--- src/rtl/fsk_modulator.sv ---
// fsk_modulator: continuous-phase 16-FSK transmitter producing I/Q samples.
//
// Each accepted 4-bit symbol k is sent as SYMBOL_LEN samples of a tone at
// (k+1) * 1 MHz (FS = 100 MHz). A 32-bit phase accumulator drives a sine
// table that is addressed by the top 8 phase bits. The phase is not reset
// between back-to-back symbols, so the waveform stays continuous. It restarts
// at 0 only after the modulator has returned to IDLE.
//
// Ports:
//   clk          sample clock
//   reset_n      asynchronous active-low reset
//   sym_in       symbol value 0..15
//   sym_valid    sym_in is valid
//   sym_ready    modulator takes sym_in at the next rising edge
//   dac_out_sin  I sample, AMP*sin(phase), signed
//   dac_out_cos  Q sample, AMP*cos(phase), signed
//   out_valid    dac_out_sin/dac_out_cos hold a live sample
//   tx_busy      FSM is in TX (state visibility)
//
// Handshake: a symbol transfers on a rising edge where sym_valid && sym_ready.
// sym_ready is combinational from state only and never depends on sym_valid.
// It is high in IDLE and during the final sample slot of a symbol in TX.
// sym_valid may be held high while sym_ready is low. sym_in is ignored outside
// the transfer edge.
module fsk_modulator #(
  parameter int unsigned SYMBOL_LEN = 100,
  parameter logic [31:0] FTW_STEP   = 32'd42949673
) (
  input  logic               clk,
  input  logic               reset_n,
  input  logic [3:0]         sym_in,
  input  logic               sym_valid,
  output logic               sym_ready,
  output logic signed [15:0] dac_out_sin,
  output logic signed [15:0] dac_out_cos,
  output logic               out_valid,
  output logic               tx_busy
);

  // The quarter-wave table below is tabulated for this peak amplitude.
  localparam logic signed [15:0] AMP = 16'sd32000;
  localparam int CNT_W = $clog2(SYMBOL_LEN);
  localparam logic [CNT_W-1:0] CNT_LAST = CNT_W'(SYMBOL_LEN - 1);

  typedef enum logic {IDLE = 1'b0, TX = 1'b1} state_e;

  state_e             state_q;
  logic [31:0]        phase_q;
  logic [31:0]        ftw_q;
  logic [31:0]        ftw_d;
  logic [CNT_W-1:0]   cnt_q;
  logic signed [15:0] sin_q;
  logic signed [15:0] cos_q;
  logic               valid_q;
  logic               at_last;
  logic               accept;
  logic [7:0]         sin_idx;
  logic [7:0]         cos_idx;

  // round(AMP*sin(2*pi*k/256)) for k = 0..64 (first quadrant, inclusive).
  function automatic logic [14:0] quarter_mag(input logic [6:0] k);
    logic [14:0] m;
    case (k)
      7'd0:  m = 15'd0;     7'd1:  m = 15'd785;   7'd2:  m = 15'd1570;  7'd3:  m = 15'd2354;
      7'd4:  m = 15'd3137;  7'd5:  m = 15'd3917;  7'd6:  m = 15'd4695;  7'd7:  m = 15'd5471;
      7'd8:  m = 15'd6243;  7'd9:  m = 15'd7011;  7'd10: m = 15'd7775;  7'd11: m = 15'd8535;
      7'd12: m = 15'd9289;  7'd13: m = 15'd10038; 7'd14: m = 15'd10780; 7'd15: m = 15'd11517;
      7'd16: m = 15'd12246; 7'd17: m = 15'd12968; 7'd18: m = 15'd13682; 7'd19: m = 15'd14388;
      7'd20: m = 15'd15085; 7'd21: m = 15'd15773; 7'd22: m = 15'd16451; 7'd23: m = 15'd17120;
      7'd24: m = 15'd17778; 7'd25: m = 15'd18426; 7'd26: m = 15'd19062; 7'd27: m = 15'd19687;
      7'd28: m = 15'd20301; 7'd29: m = 15'd20902; 7'd30: m = 15'd21490; 7'd31: m = 15'd22065;
      7'd32: m = 15'd22627; 7'd33: m = 15'd23176; 7'd34: m = 15'd23710; 7'd35: m = 15'd24231;
      7'd36: m = 15'd24736; 7'd37: m = 15'd25227; 7'd38: m = 15'd25703; 7'd39: m = 15'd26163;
      7'd40: m = 15'd26607; 7'd41: m = 15'd27035; 7'd42: m = 15'd27447; 7'd43: m = 15'd27843;
      7'd44: m = 15'd28221; 7'd45: m = 15'd28583; 7'd46: m = 15'd28928; 7'd47: m = 15'd29255;
      7'd48: m = 15'd29564; 7'd49: m = 15'd29856; 7'd50: m = 15'd30129; 7'd51: m = 15'd30385;
      7'd52: m = 15'd30622; 7'd53: m = 15'd30841; 7'd54: m = 15'd31041; 7'd55: m = 15'd31222;
      7'd56: m = 15'd31385; 7'd57: m = 15'd31529; 7'd58: m = 15'd31654; 7'd59: m = 15'd31759;
      7'd60: m = 15'd31846; 7'd61: m = 15'd31913; 7'd62: m = 15'd31961; 7'd63: m = 15'd31990;
      default: m = 15'(AMP);  // k == 64, the peak
    endcase
    return m;
  endfunction

  // 256-entry sine table folded from the quarter wave.
  // Quadrants 1 and 3 read the table mirrored (64-k).
  // Quadrants 2 and 3 negate the result.
  function automatic logic signed [15:0] sin_lut(input logic [7:0] idx);
    logic [6:0]  k;
    logic [14:0] m;
    k = idx[6] ? (7'd64 - {1'b0, idx[5:0]}) : {1'b0, idx[5:0]};
    m = quarter_mag(k);
    return idx[7] ? -$signed({1'b0, m}) : $signed({1'b0, m});
  endfunction

  assign at_last   = (cnt_q == CNT_LAST);
  assign sym_ready = reset_n && ((state_q == IDLE) || ((state_q == TX) && at_last));
  assign accept    = sym_valid && sym_ready;
  assign ftw_d     = (32'(sym_in) + 32'd1) * FTW_STEP;
  assign sin_idx   = phase_q[31:24];
  assign cos_idx   = sin_idx + 8'd64;  // cos(x) = sin(x + 90 deg); wraps mod 256

  always_ff @(posedge clk or negedge reset_n) begin
    if (!reset_n) begin
      state_q <= IDLE;
      phase_q <= '0;
      ftw_q   <= '0;
      cnt_q   <= '0;
      sin_q   <= '0;
      cos_q   <= '0;
      valid_q <= 1'b0;
    end else if (state_q == IDLE) begin
      valid_q <= 1'b0;
      sin_q   <= '0;
      cos_q   <= '0;
      if (accept) begin
        phase_q <= '0;
        ftw_q   <= ftw_d;
        cnt_q   <= '0;
        state_q <= TX;
      end
    end else begin
      sin_q   <= sin_lut(sin_idx);
      cos_q   <= sin_lut(cos_idx);
      valid_q <= 1'b1;
      // This edge always advances with the current tone. A new tone takes
      // effect from the next sample, so phase stays continuous.
      phase_q <= phase_q + ftw_q;
      if (!at_last) begin
        cnt_q <= cnt_q + CNT_W'(1);
      end else if (accept) begin
        cnt_q <= '0;
        ftw_q <= ftw_d;
      end else begin
        cnt_q   <= '0;
        state_q <= IDLE;
      end
    end
  end

  assign dac_out_sin = sin_q;
  assign dac_out_cos = cos_q;
  assign out_valid   = valid_q;
  assign tx_busy     = (state_q == TX);

endmodule

--- config.mk ---
export PLATFORM = ihp-sg13g2
export DESIGN_NAME = fsk_modulator
export DESIGN_NICKNAME = d
export VERILOG_FILES = /design/src/rtl/fsk_modulator.sv
export SDC_FILE = /design/constraint.sdc
export NUM_CORES = 1
export LEC_CHECK = 0
export ABC_AREA = 0
export BUFFER_PORTS_ARGS = -buffer_cell sg13g2_buf_2
export CORE_ASPECT_RATIO = 0.6
export CORE_MARGIN = 25
export CORE_UTILIZATION = 51
export CTS_CLUSTER_DIAMETER = 200
export CTS_CLUSTER_SIZE = 4
export DETAILED_ROUTE_END_ITERATION = 12
export GPL_TIMING_DRIVEN = 0
export PLACE_DENSITY = 0.77
export SLEW_MARGIN = 20
export SYNTH_ARGS = -nofsm -noshare
export SYNTH_HDL_FRONTEND = slang
export SYNTH_SLANG_ARGS = --single-unit
--- constraint.sdc ---
create_clock -name clk -period 3.8 [get_ports clk]
set_input_delay 0.19 -clock clk [delete_from_list [all_inputs] [get_ports clk]]
set_output_delay 0.19 -clock clk [all_outputs]
set_load 0.005 [all_outputs]
---- After elaboration in Yosys (flattened, before gate mapping) ----
Memories as Yosys holds them, arrays and structs flattened.
Index checks and enable logic that the tools add are counted.
storage, ports and cells
  word-level logic and storage cells ...... 48
  bits in read-only memories .............. 1,920
  memories kept ........................... 2
  output and inout bits ................... 35
  flip-flop bits (word level) ............. 105
  input bits .............................. 7
cells by class
  eq/ne operators ......................... 2
  add/sub/neg operators ................... 8
  multipliers ............................. 1
  reduce and logical (&&, ||, !) cells .... 5
  multiplexer cells ....................... 22
  bitwise operators ....................... 1
memory list
  memory           words  width  rd ports  clocked after memory_dff  wr ports  RTL line  text
  (no name shown)  64     15     1         0                         0         63        case (k)
  (no name shown)  64     15     1         0                         0         63
operator list
  kind                                                                  number
  32-bit two-way mux                                                    5
  16-bit two-way mux                                                    4
  15-bit two-way mux                                                    4
  7-bit two-way mux                                                     5
  32-bit adder                                                          1
  15-bit negator with 16-bit output                                     2
  5-bit by 26-bit multiplier with 31-bit output, second input constant  1
  7-bit by 6-bit subtractor with 7-bit output, first input constant     2
  8-bit by 7-bit adder with 8-bit output, second input constant         1
  7-bit by 1-bit adder with 7-bit output, second input constant         1
  7-bit == test, second input constant                                  1
  4-bit by 1-bit adder with 5-bit output, second input constant         1
  1-bit two-way mux                                                     4
  1-bit logical AND                                                     3
  2-bit by 1-bit != test with 1-bit output, second input constant       1
  2-bit nonzero test                                                    1
  1-bit logical OR                                                      1
  1-bit inverter                                                        1

---- Logic depth before layout (Yosys ltp) ----
Gate-level depths: netlist of run 1.
An unclocked memory read counts as a cell.
  depth in word-level cells ............... 9
  depth in mapped cells ................... 16
  depth with buffers taken out ............ 13

---- Worst setup path after synthesis of run 1 ----
OpenSTA, ideal clock, no wires.
  path kind ............................... register to register
  start ................................... register ftw_q[0]
  end ..................................... register phase_q[31]
  setup slack ............................. 1.784 ns
  stages on the path, launching flop included .. 15
  path buffers ............................ 1
  library setup time ...................... 0.118 ns
  arrival ................................. 1.898 ns
  path through ............................ dfrbpq_1 buf_16 and2_2 a221oi_1 nor4_2 nor4_2 nor3_2 o21ai_1 a21oi_2 o21ai_1 a21o_1 a221oi_1 nor3_2 mux2_1 nand2_2
between the ends
  cells in the longest elaborated chain, start to end .. 2
ends and longest elaborated chain
  element                   RTL line  text
  start: declaration        49        logic [31:0] ftw_q;
  start signal: assignment  118       ftw_q <= ftw_d;
  start signal: assignment  133       ftw_q <= ftw_d;
  32-bit adder              128       phase_q <= phase_q + ftw_q;
  32-bit two-way mux        112       end else if (state_q == IDLE) begin
  end signal: assignment    128
  end: declaration          48        logic [31:0] phase_q;
No other way between the ends.
A chain may end at the register's enable or synchronous reset.

---- Final worst setup path of run 1 ----
  start ................................... register phase_q[24]
  end ..................................... register sin_q[6], in the netlist dac_out_sin[6]
between the ends
  cells in the longest elaborated chain, start to end .. 8
ends and longest elaborated chain
  element                                      RTL line  text
  7-bit by 6-bit subtractor with 7-bit output  91        k = idx[6] ? (7'd64 - {1'b0, idx[5:0]}) : {1'b0, idx[5:0]};
  7-bit two-way mux (*)                        91
  memory 64 x 15 bit                           -
  15-bit two-way mux (*)                       63
  15-bit two-way mux (*)                       112
  15-bit negator with 16-bit output            93        return idx[7] ? -$signed({1'b0, m}) : $signed({1'b0, m});
  16-bit two-way mux (*)                       93
  16-bit two-way mux (*)                       112
  end signal: assignment                       123       sin_q <= sin_lut(sin_idx);
  end: declaration                             52        logic signed [15:0] sin_q;
Mark *: on every way between the ends. The rest lies on a longest branch, timed or not. The select of a mux whose other input is x is not followed.

==> results of run 1 <==
[worst register-to-register path: stages (launching register included)]
cell and delay (ns):
dfrbpq_1 0.23, buf_2 0.11, buf_1 0.22, buf_8 0.15, buf_1 0.28, buf_2 0.21, buf_1 0.27, buf_1 0.20
buf_2 0.19, buf_1 0.19, buf_2 0.22, buf_2 0.15, buf_1 0.20, buf_1 0.20, buf_1 0.28, o21ai_1 0.13
a221oi_1 0.14, mux2_1 0.20, nor2_1 0.05, nor3_1 0.18
[stage by stage]
step / TNS [ns] / std cells / setup slack [ns] / instance area, µm² / total power, mW
final: -0.620 / 1693 / -0.148 / 20200 / 2.36
after global routing: 0 / 1693 / 0.0149 / 20200 / 2.40
after CTS: 0 / 1693 / 0.00559 / 20200 / 2.36
after detailed placement: -0.176 / 1659 / -0.0799 / 19400 / 1.37
after global placement: 0 / 1511 / 1.12 / 18300 / 1.37
after floorplan: 0 / 1472 / 1.78 / 18000 / 1.35
[report_power, final]
group / internal [mW] / switching, mW
clock network: 0.642 / 0.354
registers: 1.32 / 0
logic: 0.00884 / 0.0281
total: 1.98 / 0.382
[registers in the layout, summed over array words and instances (netlist names)]
register	flops
phase_q	32
ftw_q	24
dac_out_cos	16
dac_out_sin	16
cnt_q	7
out_valid	1
tx_busy	1
[worst paths after layout]
| kind | from | endpoint | slack, ns | cells past startpoint |
|---|---|---|---|---|
| min reg2reg | tx_busy | out_valid | 0.25 | 0 |
| max reg2reg | phase_q[24] | dac_out_sin[6] | -0.15 | 19 |
| max | phase_q[24] | dac_out_sin[6] | -0.15 | 19 |
| min | sym_in[2] | ftw_q[12] | 0.1 | 2 |
| max in group asynchronous | reset_n | dac_out_sin[2] | 2.74 | 5 |
| min in group asynchronous | reset_n | dac_out_sin[11] | 0.28 | 2 |
[cell type report]
class	count	area [µm²]
Multi-Input combinational cell	1182	11500
Sequential cell	97	4750
Inverter	36	209
Clock buffer	17	749
Fill cell	1970	14400
Clock inverter	15	81.6
Timing Repair Buffer	189	1450
Buffer	157	1490
[layout by cell type, fill, tap and decap left out, types with 17 or more instances in the layout]
cell type,netlist,routed
xor2_1,21,21
and2_1,18,18
a22oi_1,55,55
nand2b_1,23,23
a221oi_1,60,60
nand3_1,52,52
a21o_1,36,36
nor2_1,180,180
buf_1,99,243
mux2_1,20,20
nor2b_1,17,17
nand2_1,143,143
buf_16,1,17
inv_1,29,44
nor3_1,46,46
a21oi_1,166,165
dfrbpq_1,97,97
xnor2_1,58,58
buf_2,38,83
o21ai_1,231,231
[routing by layer]
metal | routed length [µm] | up-vias
Metal1 | - | 5689
Metal2 | 19900 | 5772
Metal3 | 29500 | 1619
Metal4 | 8500 | 735
Metal5 | 11200 | -
[timing repair]
action	CTS	global route
endpoints found under the setup margin	3	11
setup buffers	2	0
pin swaps	1	0
resized for setup	1	5
[kinds of logic after synthesis]
kind of cell    synth area share (%)
simple gates                    24.6
compound gates                  31.0
xor+xnor                        6.39
mux                             2.02
buf+inv                         9.48
flops                           26.5
==> flow_summary.toml, run 1 <==
[run_status]
violations = "fanout limit, setup timing"
status = "finished, violations left"

[timing]
min_period_ns = 3.95
relSlewSlack_pct = 75.6
fin_worst_skew_ns = 0.0186
maxSlewViolCount = 0
tightest_slew_ns = 0.612
fin_ws_ns = -0.148
rsz0062_at_grt = "no"
hold_violations = 0
drv_fanout = 1
finalCritPeriodShare_pct = 104
fmax_mhz = 253
holdWs_ns = 0.0954
setup_viol_count_final = 9

[routing]
drtPass1Iterations = 6
wl_per_cell_um = 40.8
final_antenna_net_count = 0
wirelength_mm = 69.2
drc = 0
drt_iter0_drc = 2151
via_per_inst = 8.16
vias = 13815

[clock_tree]
cts_max_path_buffers = 2
clk_pin_slew_worst_paths_ns = 0.03
cts.sinks = 97
cts_hold_buf = 0
cts-root-buf = "buf_8"
cts_tree = "done"
clkLatencyLatePin_ns = 0.30
cts_htree_levels = 4
numCtsBuffers = 17

[critical_path]
cp-start-kind = "flip-flop"
cp.required_ns = 3.93
path_cells = "buf_2 > buf_1 > buf_8 > buf_1 > buf_2 > buf_1 > buf_1 > buf_2 > buf_1 > buf_2 > buf_2 > buf_1 > buf_1 > buf_1 > o21ai_1 > a221oi_1 > mux2_1 > nor2_1 > nor3_1"
worstSetupPathType = "flip-flop to flip-flop"
worstPathArrival_ns = 4.08
endpoint_kind = "flip-flop"
cp_top_family = "buffers and inverters"
slowest_delay_ns = 0.28
critPathBufInv = 14
crit_top_cell = "buf_1"
crit_slowest_cell = "buf_1"
crit_fanout = 8

[logic_synthesis]
synth_seq_area_share_pct = 26.5
yosysWarnings = 1
synth_common_cells = "o21ai_1 (231), nor2_1 (180), a21oi_1 (166)"
yosysMostFrequentCell = "o21ai_1"
synth.largest_area_cell = "dfrbpq_1"
synth-seq-cells = 97
synthCells = 1472
synth_top_area_share_pct = 26.5
syn-num-nets = 1479
ys.flop_type = "dfrbpq_1"
syn_avg_cell_area_um2 = 12.2
synthTopCellsByArea = "dfrbpq_1 (26%), o21ai_1 (12%), a21oi_1 (8.4%)"
syn_area_um2 = 18000
ys_types = 39

[power_and_ir_drop]
ir_drop_mv = 5.23
p_per_area_nw_per_um2 = 117
p_leak_nw = 1010

[global_routing]
overflow = 0
grt_max_degree = 17
grtUsageTotal_pct = 15.4
grt_util_metal2_pct = 25.2
busiest_layer = "Metal3"
use_metal4_pct = 2.04
antenna_found_initial = 0
first_global_vias = 13169
grt_pass1_wl_mm = 98.6
use_metal3_pct = 26.7

[floorplan]
die_x_um = 292
start_util_pct = 51.8
core_area_um2 = 34700
n_tap_cell = 0
dieArea_um2 = 57100
die_h_um = 195
ios = 42
rows = 38

[final_layout]
utilization_pct = 58.4
area_growth_pct = 12.8
diodes = 0
drive_above_1_share_pct = 9.04
fin_nets = 1687

[hold_path]
hold_class = "input pin to flip-flop"

[place]
gp_congestion = 0.781
dp_hpwl_mm = 56.4
numPortBuffers = 39

[job]
max-cap-violations = 0
Power figures use the tool's default switching activity.
==> run 2, diff against run 1 <==
ABC_AREA = 1   (was 0)
PLACE_DENSITY = 0.79   (was 0.77)
==> flow_summary.toml, run 2 <==
[routing]
wl_per_cell_um = 28.0
drc = 0
wl_metal2_mm = 12.9
wl_metal4_mm = 1.77
via_per_inst = 6.48
wl_metal3_mm = 18.1
drtPass1Iterations = 5
final_antenna_net_count = 0
wirelength_mm = 35.0
vias = 8108
drt_iter0_drc = 867

[global_routing]
grt_max_degree = 17
overflow = 0
first_global_vias = 8091
grtUsageTotal_pct = 10.1
antenna_found_initial = 0
grt_pass1_wl_mm = 53.8

[timing]
fin_worst_skew_ns = 0.0104
drv_fanout = 1
fmax_mhz = 292
rsz0062_at_grt = "no"
relSlewSlack_pct = 84.1
maxSlewViolCount = 0
min_period_ns = 3.42
hold_violations = 0
tns_ns = 0
setup_viol_count_final = 0
finalCritPeriodShare_pct = 90.0
tightest_slew_ns = 0.398

[clock_tree]
postCtsSetupRepairBufs = 0
cts-root-buf = "buf_8"
cts.sinks = 97
clkLatencyLatePin_ns = 0.30
ctsResizeCount = 0
clk_pin_slew_worst_paths_ns = 0.03
numCtsBuffers = 17
cts_tree = "done"
cts_htree_levels = 4
cts_max_path_buffers = 2
cts_hold_buf = 0

[floorplan]
n_tap_cell = 0
ios = 42
core_area_um2 = 25300
rows = 32
dieArea_um2 = 45600
die_x_um = 260
die_h_um = 176
start_util_pct = 53.2

[critical_path]
crit_end = "dac_out_sin[11]"
worstRegToRegCells = 24
endpoint_kind = "flip-flop"
crit_fanout = 8
r2r-start = "phase_q[25]"
worstReg2RegEnd = "dac_out_sin[11]"
worstPathArrival_ns = 3.59
cp-startpoint = "phase_q[25]"
timing.reg2reg.setup_slack_ns = 0.38
cp-start-kind = "flip-flop"
cp.required_ns = 3.97
worstSetupPathType = "flip-flop to flip-flop"

[place]
numPortBuffers = 40
dp_hpwl_mm = 28.4
gp_congestion = 0.633
dp.cells = 1220

[final_layout]
drive_above_1_share_pct = 12.3
final_cells = 1252
largest_register_ff_count = 32
diodes = 0
nFillCells = 1453
mostFrequentLayoutCell = "nand2_1"
top_register = "phase_q"
fin_nets = 1246
area_growth_pct = 12.1
ff_latch_area_um2 = 4750
top_regs = "phase_q (32), ftw_q (24)"
multiInputGateArea_um2 = 7250
final_cell_mix = "nand2_1 (166), inv_1 (163), o21ai_1 (142)"

[logic_synthesis]
yosysMostFrequentCell = "nand2_1"
syn_avg_cell_area_um2 = 12.0
synth_top_area_share_pct = 35.4
ys.flop_type = "dfrbpq_1"
syn-num-nets = 1128
synth-seq-cells = 97
synth_seq_area_share_pct = 35.4
synthTopCellsByArea = "dfrbpq_1 (35%), o21ai_1 (9.6%), nand2_1 (9.0%)"
syn_area_um2 = 13400
synthCells = 1121
ys_types = 33
synth.largest_area_cell = "dfrbpq_1"
yosysWarnings = 1
synth_common_cells = "nand2_1 (166), inv_1 (148), o21ai_1 (142)"

[hold_path]
hold_class = "input pin to flip-flop"
hp-start = "sym_in[3]"

[run_status]
violations = "fanout limit"
status = "finished, violations left"

[job]
max-cap-violations = 0
[run 2: cell types whose count changed in the layout (fill, tap and decap cells not counted), moves of 33 or more]
cell,change
nand2_2,+33
a221oi_1,-54
o21ai_1,-89
buf_1,-157
nor2_1,-40
inv_1,+119
xnor2_1,-47
a22oi_1,-38
a21oi_1,-44
[run 2: worst max-delay path, stage by stage (launching register included)]
cell	delay, ns
dfrbpq_1	0.18
buf_8	0.08
nor2_2	0.12
inv_2	0.06
nor2_2	0.18
xnor2_1	0.14
inv_1	0.06
a21o_1	0.13
buf_4	0.10
inv_2	0.06
buf_4	0.11
buf_1	0.19
buf_4	0.17
buf_1	0.21
buf_8	0.14
buf_1	0.19
o21ai_1	0.10
a221oi_1	0.38
nand4_1	0.17
buf_2	0.17
nand2_1	0.05
a21oi_1	0.05
a21oi_2	0.10
o21ai_1	0.09
a21oi_1	0.08
[run 2: cell families (layout without fill, tap and decap cells)]
family	after synthesis	count (layout)	share of synthesized area, %
AO/OA/AOI/OAI	310	310	22.2
multiplexers	2	2	0.270
buffers and inverters	211	342	10.7
XOR/XNOR	20	20	2.16
flip-flops	97	97	35.4
AND/OR/NAND/NOR	481	481	29.4
[run 2: worst min-delay path by stage]
stage               depth (start not counted)   endpoint  slack [ns]
floorplan                                   0  out_valid        0.23
global placement                            0  out_valid        0.23
detailed placement                          0  out_valid        0.23
CTS                                         3  ftw_q[23]        0.12
global route                                3  ftw_q[23]        0.15
finish                                      3  ftw_q[23]        0.13
[run 2: layer usage]
layer / up-vias / track usage [%] / share of wire (%)
Metal4: 132 / 0.200 / 5.0
Metal2: 3554 / 18.5 / 37
Metal1: 3959 / - / -
Metal3: 463 / 19.4 / 52
Metal5: - / 1.71 / 6.5
[run 2: metrics by stage]
stage / util [%] / setup slack, ns / hold slack, ns / cell area (µm²)
after floorplan: - / 1.65 / 0.229 / 13400
after global placement: 54.6 / 1.08 / 0.225 / 13800
after detailed placement: 56.3 / 0.546 / 0.227 / 14200
after CTS: 59.6 / 0.554 / 0.123 / 15100
after global routing: 59.6 / 0.271 / 0.148 / 15100
final: 59.6 / 0.378 / 0.129 / 15100
[run 2: cell type report]
| class | count | area share [%] |
|---|---|---|
| Buffer | 53 | 3.64 |
| Clock buffer | 17 | 4.98 |
| Clock inverter | 15 | 0.542 |
| Inverter | 158 | 5.88 |
| Multi-Input combinational cell | 813 | 48.2 |
| Sequential cell | 97 | 31.6 |
| Timing Repair Buffer | 99 | 5.25 |
Power of run 2 is left out: the tool's default activity adds up to more than one toggle a clock period on the data nets, which glitch-free logic cannot reach.
==> run 3, diff against run 2 <==
MAX_ROUTING_LAYER = Metal4   (was unset)
==> flow_summary.toml, run 3 (synthesized netlist as in run 2, its figures left out) <==
[global_routing]
first_global_vias = 8037
grt_pass1_wl_mm = 54.9
overflow = 0
antenna_found_initial = 0
grt_max_degree = 17
grtUsageTotal_pct = 14.2

[clock_tree]
cts_hold_buf = 0
ctsResizeCount = 0
clkLatencyLatePin_ns = 0.30
cts_tree = "done"
clk_pin_slew_worst_paths_ns = 0.03
cts-root-buf = "buf_8"
cts_max_path_buffers = 2
postCtsSetupRepairBufs = 0
cts.sinks = 97
numCtsBuffers = 17
cts_htree_levels = 4

[timing]
fmax_mhz = 283
relSlewSlack_pct = 82.2
drv_fanout = 1
fin_worst_skew_ns = 0.00838
rsz0062_at_grt = "no"
hold_violations = 0
maxSlewViolCount = 0
tns_ns = 0
tightest_slew_ns = 0.446
setup_viol_count_final = 0
finalCritPeriodShare_pct = 93.1
min_period_ns = 3.54

[floorplan]
rows = 32
die_x_um = 260
ios = 42
start_util_pct = 53.2
n_tap_cell = 0
core_area_um2 = 25300
dieArea_um2 = 45600
die_h_um = 176

[final_layout]
drive_above_1_share_pct = 12.3
fin_nets = 1246
largest_register_ff_count = 32
nFillCells = 1453
area_growth_pct = 12.1
final_cell_mix = "nand2_1 (166), inv_1 (163), o21ai_1 (142)"
mostFrequentLayoutCell = "nand2_1"
top_regs = "phase_q (32), ftw_q (24)"
utilization_pct = 59.6
diodes = 0
postLayoutCellArea_um2 = 15100
top_register = "phase_q"

[routing]
drtPass1Iterations = 6
final_antenna_net_count = 0
drt_iter0_drc = 1160
drc = 0
vias = 8197
wl_per_cell_um = 28.8
via_per_inst = 6.55
wirelength_mm = 36.1

[run_status]
status = "finished, violations left"
violations = "fanout limit"

[critical_path]
worstSetupPathType = "flip-flop to flip-flop"
worstPathArrival_ns = 3.71
crit_fanout = 8
endpoint_kind = "flip-flop"
cp.required_ns = 3.97
cp-start-kind = "flip-flop"

[place]
numPortBuffers = 40
dp_hpwl_mm = 28.4
placed_area_um2 = 14200
gp_congestion = 0.802

[job]
max-cap-violations = 0

[hold_path]
hold_class = "input pin to flip-flop"
[run 3: area by class of cell]
class / count / area (µm²) / share of cell area, %
Multi-Input combinational cell: 813 / 7250 / 48.2
Sequential cell: 97 / 4750 / 31.6
Inverter: 158 / 885 / 5.88
Timing Repair Buffer: 99 / 791 / 5.25
Clock buffer: 17 / 749 / 4.98
Buffer: 53 / 548 / 3.64
Clock inverter: 15 / 81.6 / 0.542
[run 3: worst paths after layout]
kind	start	endpoint	slack [ns]	cells after the start
max	phase_q[25]	dac_out_sin[11]	0.26	24
min	sym_in[3]	ftw_q[23]	0.13	3
max reg2reg	phase_q[25]	dac_out_sin[11]	0.26	24
min reg2reg	tx_busy	out_valid	0.24	0
max in group asynchronous	reset_n	dac_out_cos[14]	2.88	5
min in group asynchronous	reset_n	dac_out_cos[8]	0.41	3
[run 3: worst max-delay path, cell delays in order, from the launching register on]
cell      delay [ns]
dfrbpq_1        0.18
buf_8           0.08
nor2_2          0.12
inv_2           0.06
nor2_2          0.18
xnor2_1         0.14
inv_1           0.06
a21o_1          0.13
buf_4           0.10
inv_2           0.06
buf_4           0.11
buf_1           0.22
buf_4           0.18
buf_1           0.22
buf_8           0.14
buf_1           0.21
o21ai_1         0.11
a221oi_1        0.40
nand4_1         0.18
buf_2           0.17
nand2_1         0.05
a21oi_1         0.04
a21oi_2         0.10
o21ai_1         0.09
a21oi_1         0.08
[run 3: routing by layer]
layer / wire [µm] / global-route usage [%]
Metal3: 20300 / 21.1
Metal5: 0 / -
Metal2: 13200 / 19.5
Metal4: 2640 / 0
[run 3: stage by stage]
stage | setup slack, ns | hold slack (ns) | instances
5_1_grt | 0.250 | 0.147 | 1252
3_3_place_gp | 1.08 | 0.225 | 1161
4_1_cts | 0.554 | 0.123 | 1252
3_5_place_dp | 0.546 | 0.227 | 1220
2_1_floorplan | 1.65 | 0.229 | 1121
6_report | 0.263 | 0.131 | 1252
Power of run 3 is left out for the same reason.
